`config.mk`:
```
export PLATFORM = ihp-sg13g2
export DESIGN_NAME = led_ctrl_button_sequencer
export DESIGN_NICKNAME = d
export VERILOG_FILES = /design/src/rtl/led_ctrl_pkg.sv /design/src/rtl/led_ctrl_button_sequencer_btn_debounce.sv /design/src/rtl/led_ctrl_button_sequencer.sv
export SDC_FILE = /design/constraint.sdc
export NUM_CORES = 1
export LEC_CHECK = 0
export ABC_AREA = 1
export BUFFER_PORTS_ARGS = -buffer_cell sg13g2_buf_2
export CAP_MARGIN = 15
export CORE_MARGIN = 25
export CORE_UTILIZATION = 45
export CTS_CLUSTER_SIZE = 5
export DETAILED_ROUTE_END_ITERATION = 8
export GPL_TIMING_DRIVEN = 0
export PLACE_DENSITY = 0.73
export SLEW_MARGIN = 5
export SYNTH_ARGS = -nofsm -noshare
export SYNTH_HDL_FRONTEND = slang
export SYNTH_HIERARCHICAL = 1
export SYNTH_SLANG_ARGS = --single-unit
```
`constraint.sdc`:
```
create_clock -name clk -period 1.8 [get_ports clk]
set_input_delay 0.09 -clock clk [delete_from_list [all_inputs] [get_ports clk]]
set_output_delay 0.09 -clock clk [all_outputs]
set_load 0.01 [all_outputs]
```
`src/rtl/led_ctrl_pkg.sv`:
```
// Shared constants and types for the LED control button sequencer.
package led_ctrl_pkg;

  // Pattern codes understood by the LED pattern generator
  localparam logic [2:0] PAT_KNIGHT  = 3'd0;
  localparam logic [2:0] PAT_WALK    = 3'd1;
  localparam logic [2:0] PAT_EXPAND  = 3'd2;
  localparam logic [2:0] PAT_BLINK   = 3'd3;
  localparam logic [2:0] PAT_ALT     = 3'd4;
  localparam logic [2:0] PAT_MARQUEE = 3'd5;
  localparam logic [2:0] PAT_SPARKLE = 3'd6;
  localparam logic [2:0] PAT_OFF     = 3'd7;

  // Press classifier state encoding
  localparam logic [1:0] ST_IDLE = 2'd0;
  localparam logic [1:0] ST_HELD = 2'd1;
  localparam logic [1:0] ST_LONG = 2'd2;

  // Default timing for a 5 MHz clock
  localparam int unsigned DEF_DEBOUNCE_CYCLES   = 50000;
  localparam int unsigned DEF_LONG_PRESS_CYCLES = 5000000;
  localparam int unsigned DEF_AUTO_PERIOD       = 25000000;

  // One-cycle press events from a classifier
  typedef struct packed {
    logic short_evt;
    logic long_evt;
  } press_evt_t;

  // Counter width able to hold 0..n-1, never narrower than one bit
  function automatic int unsigned cnt_width(input int unsigned n);
    return (n <= 2) ? 1 : $clog2(n);
  endfunction

endpackage

```
`src/rtl/led_ctrl_button_sequencer_btn_debounce.sv`:
```
// Per-button synchroniser, debouncer and short/long press classifier.
module btn_debounce
  import led_ctrl_pkg::*;
#(
  parameter int unsigned DEBOUNCE_CYCLES   = DEF_DEBOUNCE_CYCLES,
  parameter int unsigned LONG_PRESS_CYCLES = DEF_LONG_PRESS_CYCLES
) (
  input  logic       i_clk,
  input  logic       i_rst,
  input  logic       i_btn_raw,
  output press_evt_t o_evt
);

  localparam int unsigned DB_W   = cnt_width(DEBOUNCE_CYCLES);
  localparam int unsigned HOLD_W = cnt_width(LONG_PRESS_CYCLES);
  localparam logic [DB_W-1:0]   DB_MAX   = DB_W'(DEBOUNCE_CYCLES - 1);
  localparam logic [HOLD_W-1:0] HOLD_MAX = HOLD_W'(LONG_PRESS_CYCLES - 1);

  logic              r_sync1;
  logic              r_sync2;
  logic              r_db;
  logic [DB_W-1:0]   r_db_cnt;
  logic [1:0]        r_state;
  logic [1:0]        w_state_nxt;
  logic [HOLD_W-1:0] r_hold;
  logic              w_short_c;
  logic              w_long_c;
  press_evt_t        r_evt;

  // Two-flop synchroniser for the asynchronous button
  always_ff @(posedge i_clk or posedge i_rst) begin
    if (i_rst) begin
      r_sync1 <= 1'b0;
      r_sync2 <= 1'b0;
    end else begin
      r_sync1 <= i_btn_raw;
      r_sync2 <= r_sync1;
    end
  end

  // Debounced level flips only after an unbroken run of disagreement
  always_ff @(posedge i_clk or posedge i_rst) begin
    if (i_rst) begin
      r_db     <= 1'b0;
      r_db_cnt <= '0;
    end else if (r_sync2 != r_db) begin
      if (r_db_cnt == DB_MAX) begin
        r_db     <= r_sync2;
        r_db_cnt <= '0;
      end else begin
        r_db_cnt <= r_db_cnt + DB_W'(1);
      end
    end else begin
      r_db_cnt <= '0;
    end
  end

  // Classifier state register
  always_ff @(posedge i_clk or posedge i_rst) begin
    if (i_rst) r_state <= ST_IDLE;
    else       r_state <= w_state_nxt;
  end

  // Classifier next state and event strobes
  always_comb begin
    w_state_nxt = r_state;
    w_short_c   = 1'b0;
    w_long_c    = 1'b0;
    case (r_state)
      ST_IDLE: begin
        if (r_db) w_state_nxt = ST_HELD;
      end
      ST_HELD: begin
        if (!r_db) begin
          w_state_nxt = ST_IDLE;
          w_short_c   = 1'b1;
        end else if (r_hold == HOLD_MAX) begin
          w_state_nxt = ST_LONG;
          w_long_c    = 1'b1;
        end
      end
      ST_LONG: begin
        if (!r_db) w_state_nxt = ST_IDLE;
      end
      default: w_state_nxt = ST_IDLE;
    endcase
  end

  // Hold counter: zero while idle, counts while held, saturates at the long threshold
  always_ff @(posedge i_clk or posedge i_rst) begin
    if (i_rst) begin
      r_hold <= '0;
    end else if (r_state == ST_IDLE) begin
      r_hold <= '0;
    end else if (r_state == ST_HELD && r_db && r_hold != HOLD_MAX) begin
      r_hold <= r_hold + HOLD_W'(1);
    end
  end

  // Registered one-cycle events
  always_ff @(posedge i_clk or posedge i_rst) begin
    if (i_rst) begin
      r_evt <= '0;
    end else begin
      r_evt.short_evt <= w_short_c;
      r_evt.long_evt  <= w_long_c;
    end
  end

  assign o_evt = r_evt;

endmodule

```
`src/rtl/led_ctrl_button_sequencer.sv`:
```
// Button front end for the LED pattern generator: pattern, pause and speed commands.
// Optional auto pattern cycling is built when AUTO_CYCLE_EN is defined.
module led_ctrl_button_sequencer
  import led_ctrl_pkg::*;
#(
  parameter int unsigned DEBOUNCE_CYCLES   = DEF_DEBOUNCE_CYCLES,
  parameter int unsigned LONG_PRESS_CYCLES = DEF_LONG_PRESS_CYCLES
`ifdef AUTO_CYCLE_EN
  ,
  parameter int unsigned AUTO_PERIOD       = DEF_AUTO_PERIOD
`endif
) (
  input  logic       clk,
  input  logic       rst,
  input  logic       ena,
  input  logic       btn_next_raw,
  input  logic       btn_mode_raw,
  output logic [2:0] pat_sel,
  output logic       speed_sel,
  output logic       pause,
  output logic       auto_active
);

  press_evt_t w_next_evt;
  press_evt_t w_mode_evt;
  logic [2:0] r_pat_sel;
  logic       r_speed_sel;
  logic       r_pause;
  logic       w_adv;

  btn_debounce #(
    .DEBOUNCE_CYCLES  (DEBOUNCE_CYCLES),
    .LONG_PRESS_CYCLES(LONG_PRESS_CYCLES)
  ) u_next (
    .i_clk    (clk),
    .i_rst    (rst),
    .i_btn_raw(btn_next_raw),
    .o_evt    (w_next_evt)
  );

  btn_debounce #(
    .DEBOUNCE_CYCLES  (DEBOUNCE_CYCLES),
    .LONG_PRESS_CYCLES(LONG_PRESS_CYCLES)
  ) u_mode (
    .i_clk    (clk),
    .i_rst    (rst),
    .i_btn_raw(btn_mode_raw),
    .o_evt    (w_mode_evt)
  );

`ifdef AUTO_CYCLE_EN
  localparam int unsigned AUTO_W = cnt_width(AUTO_PERIOD);
  localparam logic [AUTO_W-1:0] AUTO_MAX = AUTO_W'(AUTO_PERIOD - 1);

  logic              r_auto_active;
  logic [AUTO_W-1:0] r_auto_timer;
  logic              w_auto_tick;

  assign w_auto_tick = r_auto_active && !r_pause && (r_auto_timer == AUTO_MAX);
  assign w_adv       = w_next_evt.short_evt || w_auto_tick;

  // Auto mode toggle and advance timer; frozen while paused or disabled
  always_ff @(posedge clk or posedge rst) begin
    if (rst) begin
      r_auto_active <= 1'b0;
      r_auto_timer  <= '0;
    end else if (ena) begin
      if (w_next_evt.long_evt) begin
        r_auto_active <= ~r_auto_active;
        r_auto_timer  <= '0;
      end else if (w_next_evt.short_evt) begin
        r_auto_timer  <= '0;
      end else if (r_auto_active && !r_pause) begin
        if (r_auto_timer == AUTO_MAX) r_auto_timer <= '0;
        else                          r_auto_timer <= r_auto_timer + AUTO_W'(1);
      end
    end
  end

  assign auto_active = r_auto_active;
`else
  // Long presses of the next button are intentionally ignored in this build
  logic w_unused_next_long;
  assign w_unused_next_long = w_next_evt.long_evt;
  assign w_adv              = w_next_evt.short_evt;
  assign auto_active        = 1'b0;
`endif

  // Command registers; events arriving while ena is low are dropped
  always_ff @(posedge clk or posedge rst) begin
    if (rst) begin
      r_pat_sel   <= PAT_OFF;
      r_pause     <= 1'b0;
      r_speed_sel <= 1'b0;
    end else if (ena) begin
      if (w_adv)                r_pat_sel   <= r_pat_sel + 3'd1;
      if (w_mode_evt.short_evt) r_pause     <= ~r_pause;
      if (w_mode_evt.long_evt)  r_speed_sel <= ~r_speed_sel;
    end
  end

  assign pat_sel   = r_pat_sel;
  assign speed_sel = r_speed_sel;
  assign pause     = r_pause;

endmodule

```
* Word-level counts from Yosys, hierarchy flattened
Cells that the tools add are included.
** Storage, ports and cells
- Bits in registers :: 96
- Bits of input ports :: 5
- Word-level logic and storage cells :: 83
** Cells by class
- Add/subtract/negate cells :: 5
- Eq/ne operators :: 18
- Multiplexer cells :: 25
- Bitwise operators :: 2
- Reduce and logical (&&, ||, !) cells :: 15
** Operator list (count)
- 23-bit two-way mux :: 4
- 16-bit two-way mux :: 4
- 23-bit by 1-bit adder with 23-bit output, second input constant :: 2
- 23-bit equality test, second input constant :: 2
- 23-bit != test, second input constant :: 2
- 16-bit by 1-bit adder with 16-bit output, second input constant :: 2
- 16-bit equality test, second input constant :: 2
- 2-bit two-way mux :: 8
- 2-bit one-hot mux with 3 select lines :: 2
- 2-bit AND reduction :: 5
- 1-bit two-way mux :: 7
- 3-bit != test, second input constant :: 2
- 3-bit AND reduction :: 2
- 2-bit by 1-bit equality test with 1-bit output, second input constant :: 2
- 2-bit equality test, second input constant :: 2
- 1-bit logical AND :: 4
- 2-bit zero test :: 2
- 2-bit by 1-bit != test with 1-bit output, second input constant :: 2
- 2-bit != test, second input constant :: 2
- 2-bit nonzero test :: 2
- 3-bit by 1-bit adder with 3-bit output, second input constant :: 1
- 1-bit != test :: 2
- 1-bit inverter :: 2

* Depth between registers and ports, before layout
Gate-level depths: netlist of run 1.
- Word-level depth :: 5
- Depth in mapped cells :: 13

* Modules after synthesis
Netlist of run 1, hierarchy kept.
** Modules (own cells, without submodules)
- btn_debounce :: times used 2, cells an instance 247, area an instance 3891.9 um^2, seq. area each 2253.5 um^2
- led_ctrl_button_sequencer :: times used 1, cells an instance 23, area an instance 417.3 um^2, seq. area each 244.9 um^2

* Worst setup path before layout of run 1
Ideal clock, no wire load.
- Kind :: reg2reg
- From :: register u_mode.r_db_cnt[0]
- To :: register u_mode.r_db_cnt[15]
- Setup time :: 0.119 ns
- Data arrival time :: 1.195 ns
- Slack :: 0.485 ns
- Cell stages (with the launch flop) :: 10
- Clock period less this slack :: 1.315 ns
- Cells stage by stage :: dfrbpq_1 > nand2_2 > nor3_2 > nand4_1 > nor3_2 > nand4_1 > nor3_2 > nand2_2 > nand2b_2 > nor2b_2
** On the way
- Longest elaborated chain between the ends :: 3
- Elaborated cells on any way between the ends :: 4
** RTL lines
- from (decl) :: RTL line led_ctrl_button_sequencer_btn_debounce.sv:22 : logic [DB_W-1:0] r_db_cnt;
- from (signal assigned) :: RTL line led_ctrl_button_sequencer_btn_debounce.sv:51 : r_db_cnt <= r_db_cnt + DB_W'(1);
- 16-bit by 1-bit adder with 16-bit output / 16-bit equality test (equally long branches) :: RTL line led_ctrl_button_sequencer_btn_debounce.sv:51, led_ctrl_button_sequencer_btn_debounce.sv:47
- 16-bit two-way mux * :: RTL line led_ctrl_button_sequencer_btn_debounce.sv:47 : if (r_db_cnt == DB_MAX) begin
- 16-bit two-way mux * :: RTL line led_ctrl_button_sequencer_btn_debounce.sv:46 : end else if (r_sync2 != r_db) begin
Every way passes the cells marked *; elsewhere a longest branch is shown, timed or not.
A chain may end at the register's enable or synchronous reset.

* Worst setup path in the final report of run 1
Ends and elaborated chain as after synthesis.

==> qor.txt, run 1 <==
Multi-input gate area - 0.00300 mm2
max-slew violations - 0
vias in the first global route - 3390
grt ovf - 0
RSZ-0062 raised after global routing - false
Max-Cap Viols - 0
final setup vio count - 0
Layout Cells excl Fill - 566
Crit Path Category - flop to flop
delay-heaviest family, CP - simple AND/OR/NAND/NOR gates
hold slack final - 0.0680 ns
Worst Path Buf+Inv - 0
die area - 0.0341 mm2
die width - 185 um
Initial Util - 46.0%
pre-CTS WS - 0.177 ns
clock tree root driver cell - buf_4
Fmax - 636 MHz
Critical Path End Type - flop
share of layout cells above drive strength 1 - 8.66%
synthesized area - 0.00815 mm2
Hold Violations, Final - 0
Hold Path Class - input pin to asynchronous set/reset pin
final worst path period share - 87.4%
Slew @ Worst Pin - 0.268 ns
status - finished with violations
H-tree levels - 4
NetSw - 0.536 mW
antenna violation net count after detailed routing - 0
Fillers - 1005
Yosys warning count - 5
IO Pins - 11
sequential standard cell area - 0.00470 mm2
clock-pin slew on the worst setup and hold paths - 0.03 ns
Final WS setup - 0.227 ns
Routability Congestion - 0.485
Routed WL - 11200 um
Cells after Synth - 516
sequential share of power - 70.4%
TritonCTS clock tree - built
cell mode on critical path - nor3_2
Internal - 3.58 mW
WL Metal3 - 4860 um
Metal4 routed WL - 226 um
Combinational Power Share - 1.5%
Vias/cell - 6.05
GRT Overall Usage - 4.79%
antenna violations before repair - 0
Setup Total Neg Slack - 0 ns
DRT Pass-1 Iters - 4
core area - 0.0177 mm2
Net count, final - 573
mean routed wirelength per cell - 19.8 um
power per cell area - 465 mW/mm2
clk_skew - 0.00472 ns
DR iter-0 viols - 185
Net Sw Frac - 13.0%
crit-path max cell delay - 0.22 ns
DR DRC count - 0
Die H - 185 um
clock power share - 28.2%
Worst Path Arrival - 1.79 ns
reg2reg path depth - 9
TAP cells - 0
Skew-Pair Late Insertion Delay - 0.34 ns
failing checks - fanout limit
Synth-to-Final Area Change - 8.50%
Rel. slew slack - 89.3%
R2R Path End - u_mode/r_db_cnt[15]$_DFF_PP0_
Port Buf Inserts - 9
Cell Chain, Critical Path - nand2_2 -> nor3_2 -> nand4_1 -> nor3_2 -> nand4_1 -> nor3_2 -> nand2_2 -> nand2b_2 -> nor2b_2
global-route wire length before repair - 19500 um
CP startpoint kind - flop
Avg Inst Size Synth - 15.8 um2
post-route minimum period - 1.57 ns
WL Metal2 - 6130 um
dpl hpwl - 8610 um
CP max FO - 5
flop2flop setup slack - 0.23 ns
clock buffers created by TritonCTS - 17
CP required - 2.02 ns
dpl cells - 546
max-fanout violation count - 1
Mapped Nets - 521
FP Rows - 35
Pleak - 588 nW
peak supply drop - 4170 uV
ANT cells - 0
slowest CP cell - nand4_1
worst flop-to-flop path startpoint - u_mode/r_db_cnt[0]$_DFF_PP0_
vias - 3426
largest net degree at the start of global routing - 17
CTS Sinks - 96
CTS max path bufs - 2
[state kept, by name (all words and copies together) (netlist names)]
register,cells
u_next/o_evt,1
u_mode/r_sync2,1
u_next/r_sync2,1
u_next/r_db,1
pause,1
u_next/r_state,2
u_next/r_db_cnt,16
u_mode/r_hold,23
u_mode/r_db,1
u_mode/r_state,2
speed_sel,1
u_next/r_hold,23
pat_sel,3
u_mode/r_sync1,1
u_next/r_sync1,1
u_mode/o_evt,2
u_mode/r_db_cnt,16
[worst register-to-register path, stage delays in order, from the launching register on]
cell      delay, ns
dfrbpq_1       0.20
nand2_2        0.08
nor3_2         0.15
nand4_1        0.22
nor3_2         0.16
nand4_1        0.21
nor3_2         0.20
nand2_2        0.10
nand2b_2       0.04
nor2b_2        0.09
[timing repair]
item                       in CTS  in global routing
resized for setup               0                  3
setup endpoints to repair       0                  5
hold endpoints to repair        6                  0
setup buffers                   0                  0
hold buffers                    3                  0
[area by class of cell]
class	instances	share of cell area, %
Timing Repair Buffer	33	3.20
Multi-Input combinational cell	338	33.9
Inverter	76	4.78
Clock buffer	17	4.43
Sequential cell	96	53.2
Buffer	5	0.410
Tie cell	1	0.0821
[power groups by stage]
stage | Clock (mW) | Sequential [mW] | Combinational [mW]
global placement | 0 | 2.93 | 0.0475
floorplan | 0 | 2.93 | 0.0346
CTS | 1.19 | 2.89 | 0.0630
detailed placement | 0 | 2.92 | 0.0586
finish | 1.16 | 2.89 | 0.0611
global route | 1.27 | 2.89 | 0.0689
[cells in the final DEF, fill, tap and decap left out, drive strengths merged, types with 22 or more instances in the layout]
cell type,count
buf,52
nor3,84
dfrbpq,96
nand3,23
nand2,64
nor2b,25
inv,76
a21oi,22
nor2,74
[routing by layer]
metal | part of all wire, % | vias to the layer above | global-route usage (%)
Metal1 | - | 1845 | -
Metal2 | 55 | 1521 | 12.2
Metal4 | 2.0 | 0 | 0
Metal3 | 43 | 60 | 7.45
Metal5 | 0 | - | 0
[worst max-delay path by stage]
stage                     slack (ns)                            end  cells after the start                          start
after global placement          0.28  u_mode/r_hold[16]$_DFFE_PP0P_                      9        u_mode/r_db$_DFFE_PP0P_
after CTS                       0.15  u_mode/r_hold[16]$_DFFE_PP0P_                      9        u_mode/r_db$_DFFE_PP0P_
after detailed placement        0.18  u_mode/r_hold[16]$_DFFE_PP0P_                      9  u_mode/r_state[1]$_DFFE_PP0P_
final                           0.23  u_mode/r_db_cnt[15]$_DFF_PP0_                      9   u_mode/r_db_cnt[0]$_DFF_PP0_
after floorplan                 0.49  u_mode/r_db_cnt[15]$_DFF_PP0_                      9   u_mode/r_db_cnt[0]$_DFF_PP0_
after global routing           0.002  u_mode/r_hold[16]$_DFFE_PP0P_                      9        u_mode/r_db$_DFFE_PP0P_
[per-stage QoR]
step / utilization (%) / cell area (um2) / power [mW]
floorplan: - / 8150 / 2.96
global placement: 46.5 / 8230 / 2.98
detailed placement: 47.3 / 8390 / 2.98
CTS: 49.8 / 8830 / 4.15
global route: 49.9 / 8850 / 4.23
finish: 49.9 / 8850 / 4.11
No activity file was read; power rests on OpenSTA's default activity.
==> inputs of run 2 (changes only) <==
- ABC_AREA: 1 -> unset
- PLACE_DENSITY: 0.73 -> 0.72
==> run 2 against run 1 <==
Against the previous run: the flow still finishes with violations (fanout limit); sequential share of layout area down 8.1 points; clock skew up 0.0070 ns; maximum frequency is 3.9% lower; critical path type unchanged.
==> qor.txt, run 2 <==
cell mode on critical path - nand4_1
Metal4 routed WL - 607 um (+170%)
Setup Total Neg Slack - 0 ns (unchanged)
grt ovf - 0 (unchanged)
Fmax - 611 MHz (-3.9%)
TritonCTS clock tree - built
status - finished with violations
mean routed wirelength per cell - 24.2 um (+22%)
clock-pin slew on the worst setup and hold paths - 0.03 ns (about the same)
clock buffers created by TritonCTS - 17 (unchanged)
Synth-to-Final Area Change - 11.9%
most frequent cells in the layout - dfrbpq_1 (96), nor2_1 (82), nand2_1 (60)
GRT Overall Usage - 5.84% (+1.1 points)
vias in the first global route - 4210 (+24%)
CP required - 1.96 ns (-0.06 ns)
final worst path period share - 90.9% (+3.5 points)
antenna violation net count after detailed routing - 0 (unchanged)
vias - 4150 (+21%)
ANT cells - 0 (unchanged)
Net count, final - 643 (+12%)
Hold Path Class - input pin to asynchronous set/reset pin
Cells after Synth - 575 (+11%)
DR DRC count - 0 (unchanged)
synthesized area - 0.00933 mm2 (+14%)
overall power - 4.92 mW (+20%)
CTS max path bufs - 2 (unchanged)
Port Buf Inserts - 9 (unchanged)
CP max FO - 8 (+3)
Hold Violations, Final - 0 (unchanged)
Vias/cell - 6.53 (+7.8%)
share of layout cells above drive strength 1 - 6.29% (-2.4 points)
Pleak - 657 nW (+12%)
FP Rows - 37 (+5.7%)
post-route minimum period - 1.64 ns (+0.0634 ns)
clk_skew - 0.0117 ns (+0.00696 ns)
Cell Chain, Critical Path - nand4_1 -> buf_4 -> nor3_1 -> nand4_1 -> buf_2 -> buf_1 -> nand2_1 -> or4_1 -> nand3_1
Avg Inst Size Synth - 16.2 um2 (+2.7%)
Initial Util - 46.5% (+0.47 points)
delay-heaviest family, CP - simple AND/OR/NAND/NOR gates
Top Registers - u_mode/r_hold (23), u_next/r_hold (23)
global-route wire length before repair - 25900 um (+33%)
DR iter-0 viols - 264 (+43%)
RSZ-0062 raised after global routing - false
failing checks - fanout limit
Critical Path End Type - flop
clock tree root driver cell - buf_8
hold slack final - 0.118 ns (+0.0497 ns)
CTS Sinks - 96 (unchanged)
IO Pins - 11 (unchanged)
TAP cells - 0 (unchanged)
WL Metal3 - 6310 um (+30%)
Routed WL - 15400 um (+37%)
Crit Path Category - flop to flop
Die H - 194 um (+5.1%)
dpl hpwl - 11300 um (+31%)
max-slew violations - 0 (unchanged)
antenna violations before repair - 0 (unchanged)
crit-path max cell delay - 0.24 ns (+0.02 ns)
Slew @ Worst Pin - 0.427 ns (+0.158 ns)
CP startpoint kind - flop
Worst Path Arrival - 1.80 ns (about the same)
WL Metal2 - 8440 um (+38%)
max-fanout violation count - 1 (unchanged)
peak supply drop - 6860 uV (+65%)
die area - 0.0376 mm2 (+10%)
Post-CTS Setup Bufs - 0 (unchanged)
H-tree levels - 4 (unchanged)
largest net degree at the start of global routing - 17 (unchanged)
Max-Cap Viols - 0 (unchanged)
most common cell after layout, fill and taps aside - dfrbpq_1
Rel. slew slack - 83.0% (-6.3 points)
slowest CP cell - dfrbpq_1
Skew-Pair Late Insertion Delay - 0.30 ns (-0.04 ns)
Routability Congestion - 0.427 (-12%)
final setup vio count - 0 (unchanged)
die width - 194 um (+5.1%)
Worst Path Buf+Inv - 3 (+3)
core area - 0.0201 mm2 (+13%)
Mapped Nets - 580 (+11%)
power per cell area - 471 mW/mm2 (+1.3%)
DRT Pass-1 Iters - 5 (+1)
Yosys warning count - 5 (unchanged)
[run 2: final timing paths]
| check | start | end | slack, ns | depth (start not counted) |
|---|---|---|---|---|
| worst max-delay path | u_mode/r_hold[0]$_DFFE_PP0P_ | u_mode/r_hold[4]$_DFFE_PP0P_ | 0.16 | 9 |
| worst min-delay path | rst | speed_sel$_DFFE_PP0P_ | 0.12 | 2 |
| worst max register to register | u_mode/r_hold[0]$_DFFE_PP0P_ | u_mode/r_hold[4]$_DFFE_PP0P_ | 0.16 | 9 |
| worst min register to register | u_next/r_sync1$_DFF_PP0_ | u_next/r_sync2$_DFF_PP0_ | 0.19 | 0 |
| max in group asynchronous | rst | u_next/r_hold[21]$_DFFE_PP0P_ | 0.98 | 5 |
| min in group clk | u_next/r_sync1$_DFF_PP0_ | u_next/r_sync2$_DFF_PP0_ | 0.19 | 0 |
[run 2: where the power goes]
part / switching (mW) / internal [mW]
Clock: 0.620 / 1.33
Combinational: 0.0440 / 0.0193
Sequential: 0.00813 / 2.90
[run 2: layout make-up]
type	instances	area (um2)
plain buffers	27	229
multi-input cells	409	4160
fillers	1104	9630
clock buffers	17	749
tie cells	1	7.26
repair buffers	44	363
flip-flops and latches	96	4700
inverters	42	229
[run 2: stage by stage]
step                setup WS, ns  util (%)  cells  instance area [um2]
floorplan                  0.471         -    575                 9330
global placement           0.320      46.9    584                 9410
detailed placement         0.213      48.0    616                 9640
CTS                        0.205      52.0    636                10400
global route              0.0791      52.0    636                10400
finish                     0.164      52.0    636                10400
[run 2: routing by layer]
layer   vias up  part of all wire [%]  track usage [%]
Metal3      112                    41             8.52
Metal1     2163                     -                -
Metal5        -                 0.026                0
Metal4        2                   4.0            0.108
Metal2     1873                    55             15.6
[run 2: timing repair]
item / CTS / global route
gates resized for setup: 0 / 0
hold buffers: 3 / 0
endpoints found under the hold margin: 4 / 0
==> inputs of run 3 (changes only) <==
- HOLD_SLACK_MARGIN: unset -> 0.03
- REMOVE_ABC_BUFFERS: unset -> 1
==> run 3 against run 2 <==
Against the previous run: the flow still finishes with violations (fanout limit); utilization decreased by 0.40 points; cell count is 1.6% lower; die area stayed put; cell area is 0.77% lower; combinational power shrank 4.6%; clock skew down 0.0057 ns; maximum frequency shrank 1.5%; count of clock-buffer cells in the layout did not move; clock power barely moved; total power is 0.14% lower; wire length is 3.8% lower; critical path type unchanged.
==> qor.txt, run 3 (synthesis gave the netlist of run 2 again) <==
status - finished with violations
failing checks - fanout limit
Pleak - 665 nW (+1.3%)
global-route wire length before repair - 24900 um (-3.8%)
clock tree root driver cell - buf_8
share of layout cells above drive strength 1 - 5.91% (-0.38 points)
Worst Path Buf+Inv - 3 (unchanged)
post-route minimum period - 1.66 ns (+0.0250 ns)
CP max FO - 8 (unchanged)
crit-path max cell delay - 0.35 ns (+0.11 ns)
overall power - 4.91 mW (-0.14%)
Vias/cell - 6.67 (+2.2%)
DR iter-0 viols - 299 (+13%)
dpl cells - 599 (-2.8%)
max-fanout violation count - 1 (unchanged)
Worst Path Arrival - 1.84 ns (+0.04 ns)
Slew @ Worst Pin - 0.416 ns (-0.0103 ns)
core area - 0.0201 mm2 (unchanged)
Max-Cap Viols - 0 (unchanged)
Critical Path End Type - flop
placed cell area - 0.00949 mm2 (-1.6%)
Skew-Pair Late Insertion Delay - 0.29 ns (about the same)
Top Registers - u_mode/r_hold (23), u_next/r_hold (23)
power per cell area - 474 mW/mm2 (+0.63%)
vias - 4175 (+0.60%)
Routability Congestion - 0.433 (+1.3%)
max-slew violations - 0 (unchanged)
Rel. slew slack - 83.4% (+0.41 points)
Cell Chain, Critical Path - buf_1 -> buf_1 -> nor2b_1 -> nor4_1 -> nor2b_1 -> mux2_1 -> a22oi_1 -> inv_1
mean routed wirelength per cell - 23.6 um (-2.3%)
Port Buf Inserts - 9 (unchanged)
grt ovf - 0 (unchanged)
slowest CP cell - nor4_1
most frequent cells in the layout - dfrbpq_1 (96), nor2_1 (82), nand2_1 (60)
dpl hpwl - 10700 um (-5.3%)
Final WS setup - 0.139 ns (-0.0250 ns)
FP Rows - 37 (unchanged)
delay-heaviest family, CP - simple AND/OR/NAND/NOR gates
Net count, final - 633 (-1.6%)
largest net degree at the start of global routing - 17 (unchanged)
CP required - 1.98 ns (+0.02 ns)
RSZ-0062 raised after global routing - false
die area - 0.0376 mm2 (unchanged)
Crit Path Category - flop to flop
Routed WL - 14800 um (-3.8%)
TAP cells - 0 (unchanged)
most common cell after layout, fill and taps aside - dfrbpq_1
TritonCTS clock tree - built
peak supply drop - 6040 uV (-12%)
H-tree levels - 4 (unchanged)
DRT Pass-1 Iters - 5 (unchanged)
Die H - 194 um (unchanged)
CP startpoint kind - flop
clk_skew - 0.00600 ns (-0.00568 ns)
final setup vio count - 0 (unchanged)
Layout Cells excl Fill - 626 (-1.6%)
GRT Overall Usage - 5.57% (-0.27 points)
final worst path period share - 92.3% (+1.4 points)
Initial Util - 46.5% (unchanged)
pre-CTS WS - -0.0864 ns (-0.300 ns)
clock-pin slew on the worst setup and hold paths - 0.03 ns (about the same)
Synth-to-Final Area Change - 11.1%
die width - 194 um (unchanged)
IO Pins - 11 (unchanged)
CTS Sinks - 96 (unchanged)
antenna violation net count after detailed routing - 0 (unchanged)
ANT cells - 0 (unchanged)
antenna violations before repair - 0 (unchanged)
Hold Violations, Final - 0 (unchanged)
CTS max path bufs - 2 (unchanged)
DR DRC count - 0 (unchanged)
vias in the first global route - 4109 (-2.4%)
final instance area - 0.0104 mm2 (-0.77%)
clock buffers created by TritonCTS - 17 (unchanged)
Hold Path Class - input pin to asynchronous set/reset pin
Fmax - 602 MHz (-1.5%)
## run 3: changes by cell type in the layout (fill, tap and decap cells not counted)
cell / delta
buf_1: -6
buf_2: -2
buf_4: -2
nor4_1: -1
nor4_2: +1
## run 3: metrics by stage
step	util (%)	setup TNS (ns)	hold slack, ns
3_3_place_gp	45.7	-0.444	0.182
2_1_floorplan	-	0	0.122
6_report	51.6	0	0.118
5_1_grt	51.6	0	0.101
4_1_cts	51.4	0	0.0958
3_5_place_dp	47.3	-0.264	0.181
## run 3: worst paths after layout
path,endpoint,startpoint,cells past startpoint,slack (ns)
min reg2reg,u_next/r_sync2$_DFF_PP0_,u_next/r_sync1$_DFF_PP0_,0,0.19
min,pause$_DFFE_PP0P_,rst,2,0.12
min in group clk,u_next/r_sync2$_DFF_PP0_,u_next/r_sync1$_DFF_PP0_,0,0.19
max,u_next/r_hold[10]$_DFFE_PP0P_,u_next/r_state[0]$_DFFE_PP0P_,8,0.14
max in group asynchronous,u_mode/r_db_cnt[6]$_DFF_PP0_,rst,5,1.17
max reg2reg,u_next/r_hold[10]$_DFFE_PP0P_,u_next/r_state[0]$_DFFE_PP0P_,8,0.14
## run 3: worst register-to-register path, stage by stage, from the launching register on
cell and delay, ns:
dfrbpq_1 0.20, buf_1 0.17, buf_1 0.19, nor2b_1 0.14, nor4_1 0.35, nor2b_1 0.20, mux2_1 0.18, a22oi_1 0.09
inv_1 0.04
## run 3: report_power, final
| part | total, mW | switching, mW | internal (mW) |
|---|---|---|---|
| Combinational | 0.0605 | 0.0421 | 0.0183 |
| Clock | 1.95 | 0.617 | 1.33 |
| Sequential | 2.90 | 0.00805 | 2.90 |
## run 3: cell type report
| cell class | instances | area [um2] |
|---|---|---|
| multi-input combinational | 409 | 4170 |
| fill | 1091 | 9710 |
| sequential | 96 | 4700 |
| inverter | 42 | 229 |
| timing repair buffer | 61 | 501 |
| tie | 1 | 7.26 |
| clock buffer | 17 | 749 |
## run 3: what timing repair did
item,in CTS,in global routing
hold buffers,3,0
setup buffers,3,4
endpoints found under the hold margin,5,0
gates cloned,0,0
setup endpoints to repair,5,15
resized for setup,0,1
pin swaps,1,2
## run 3: layer usage
metal,GRT usage [%],up-vias,routed length [um]
Metal5,0,-,7
Metal4,0.0600,4,624
Metal2,14.8,1885,8170
Metal3,8.16,139,5970
Metal1,-,2147,-
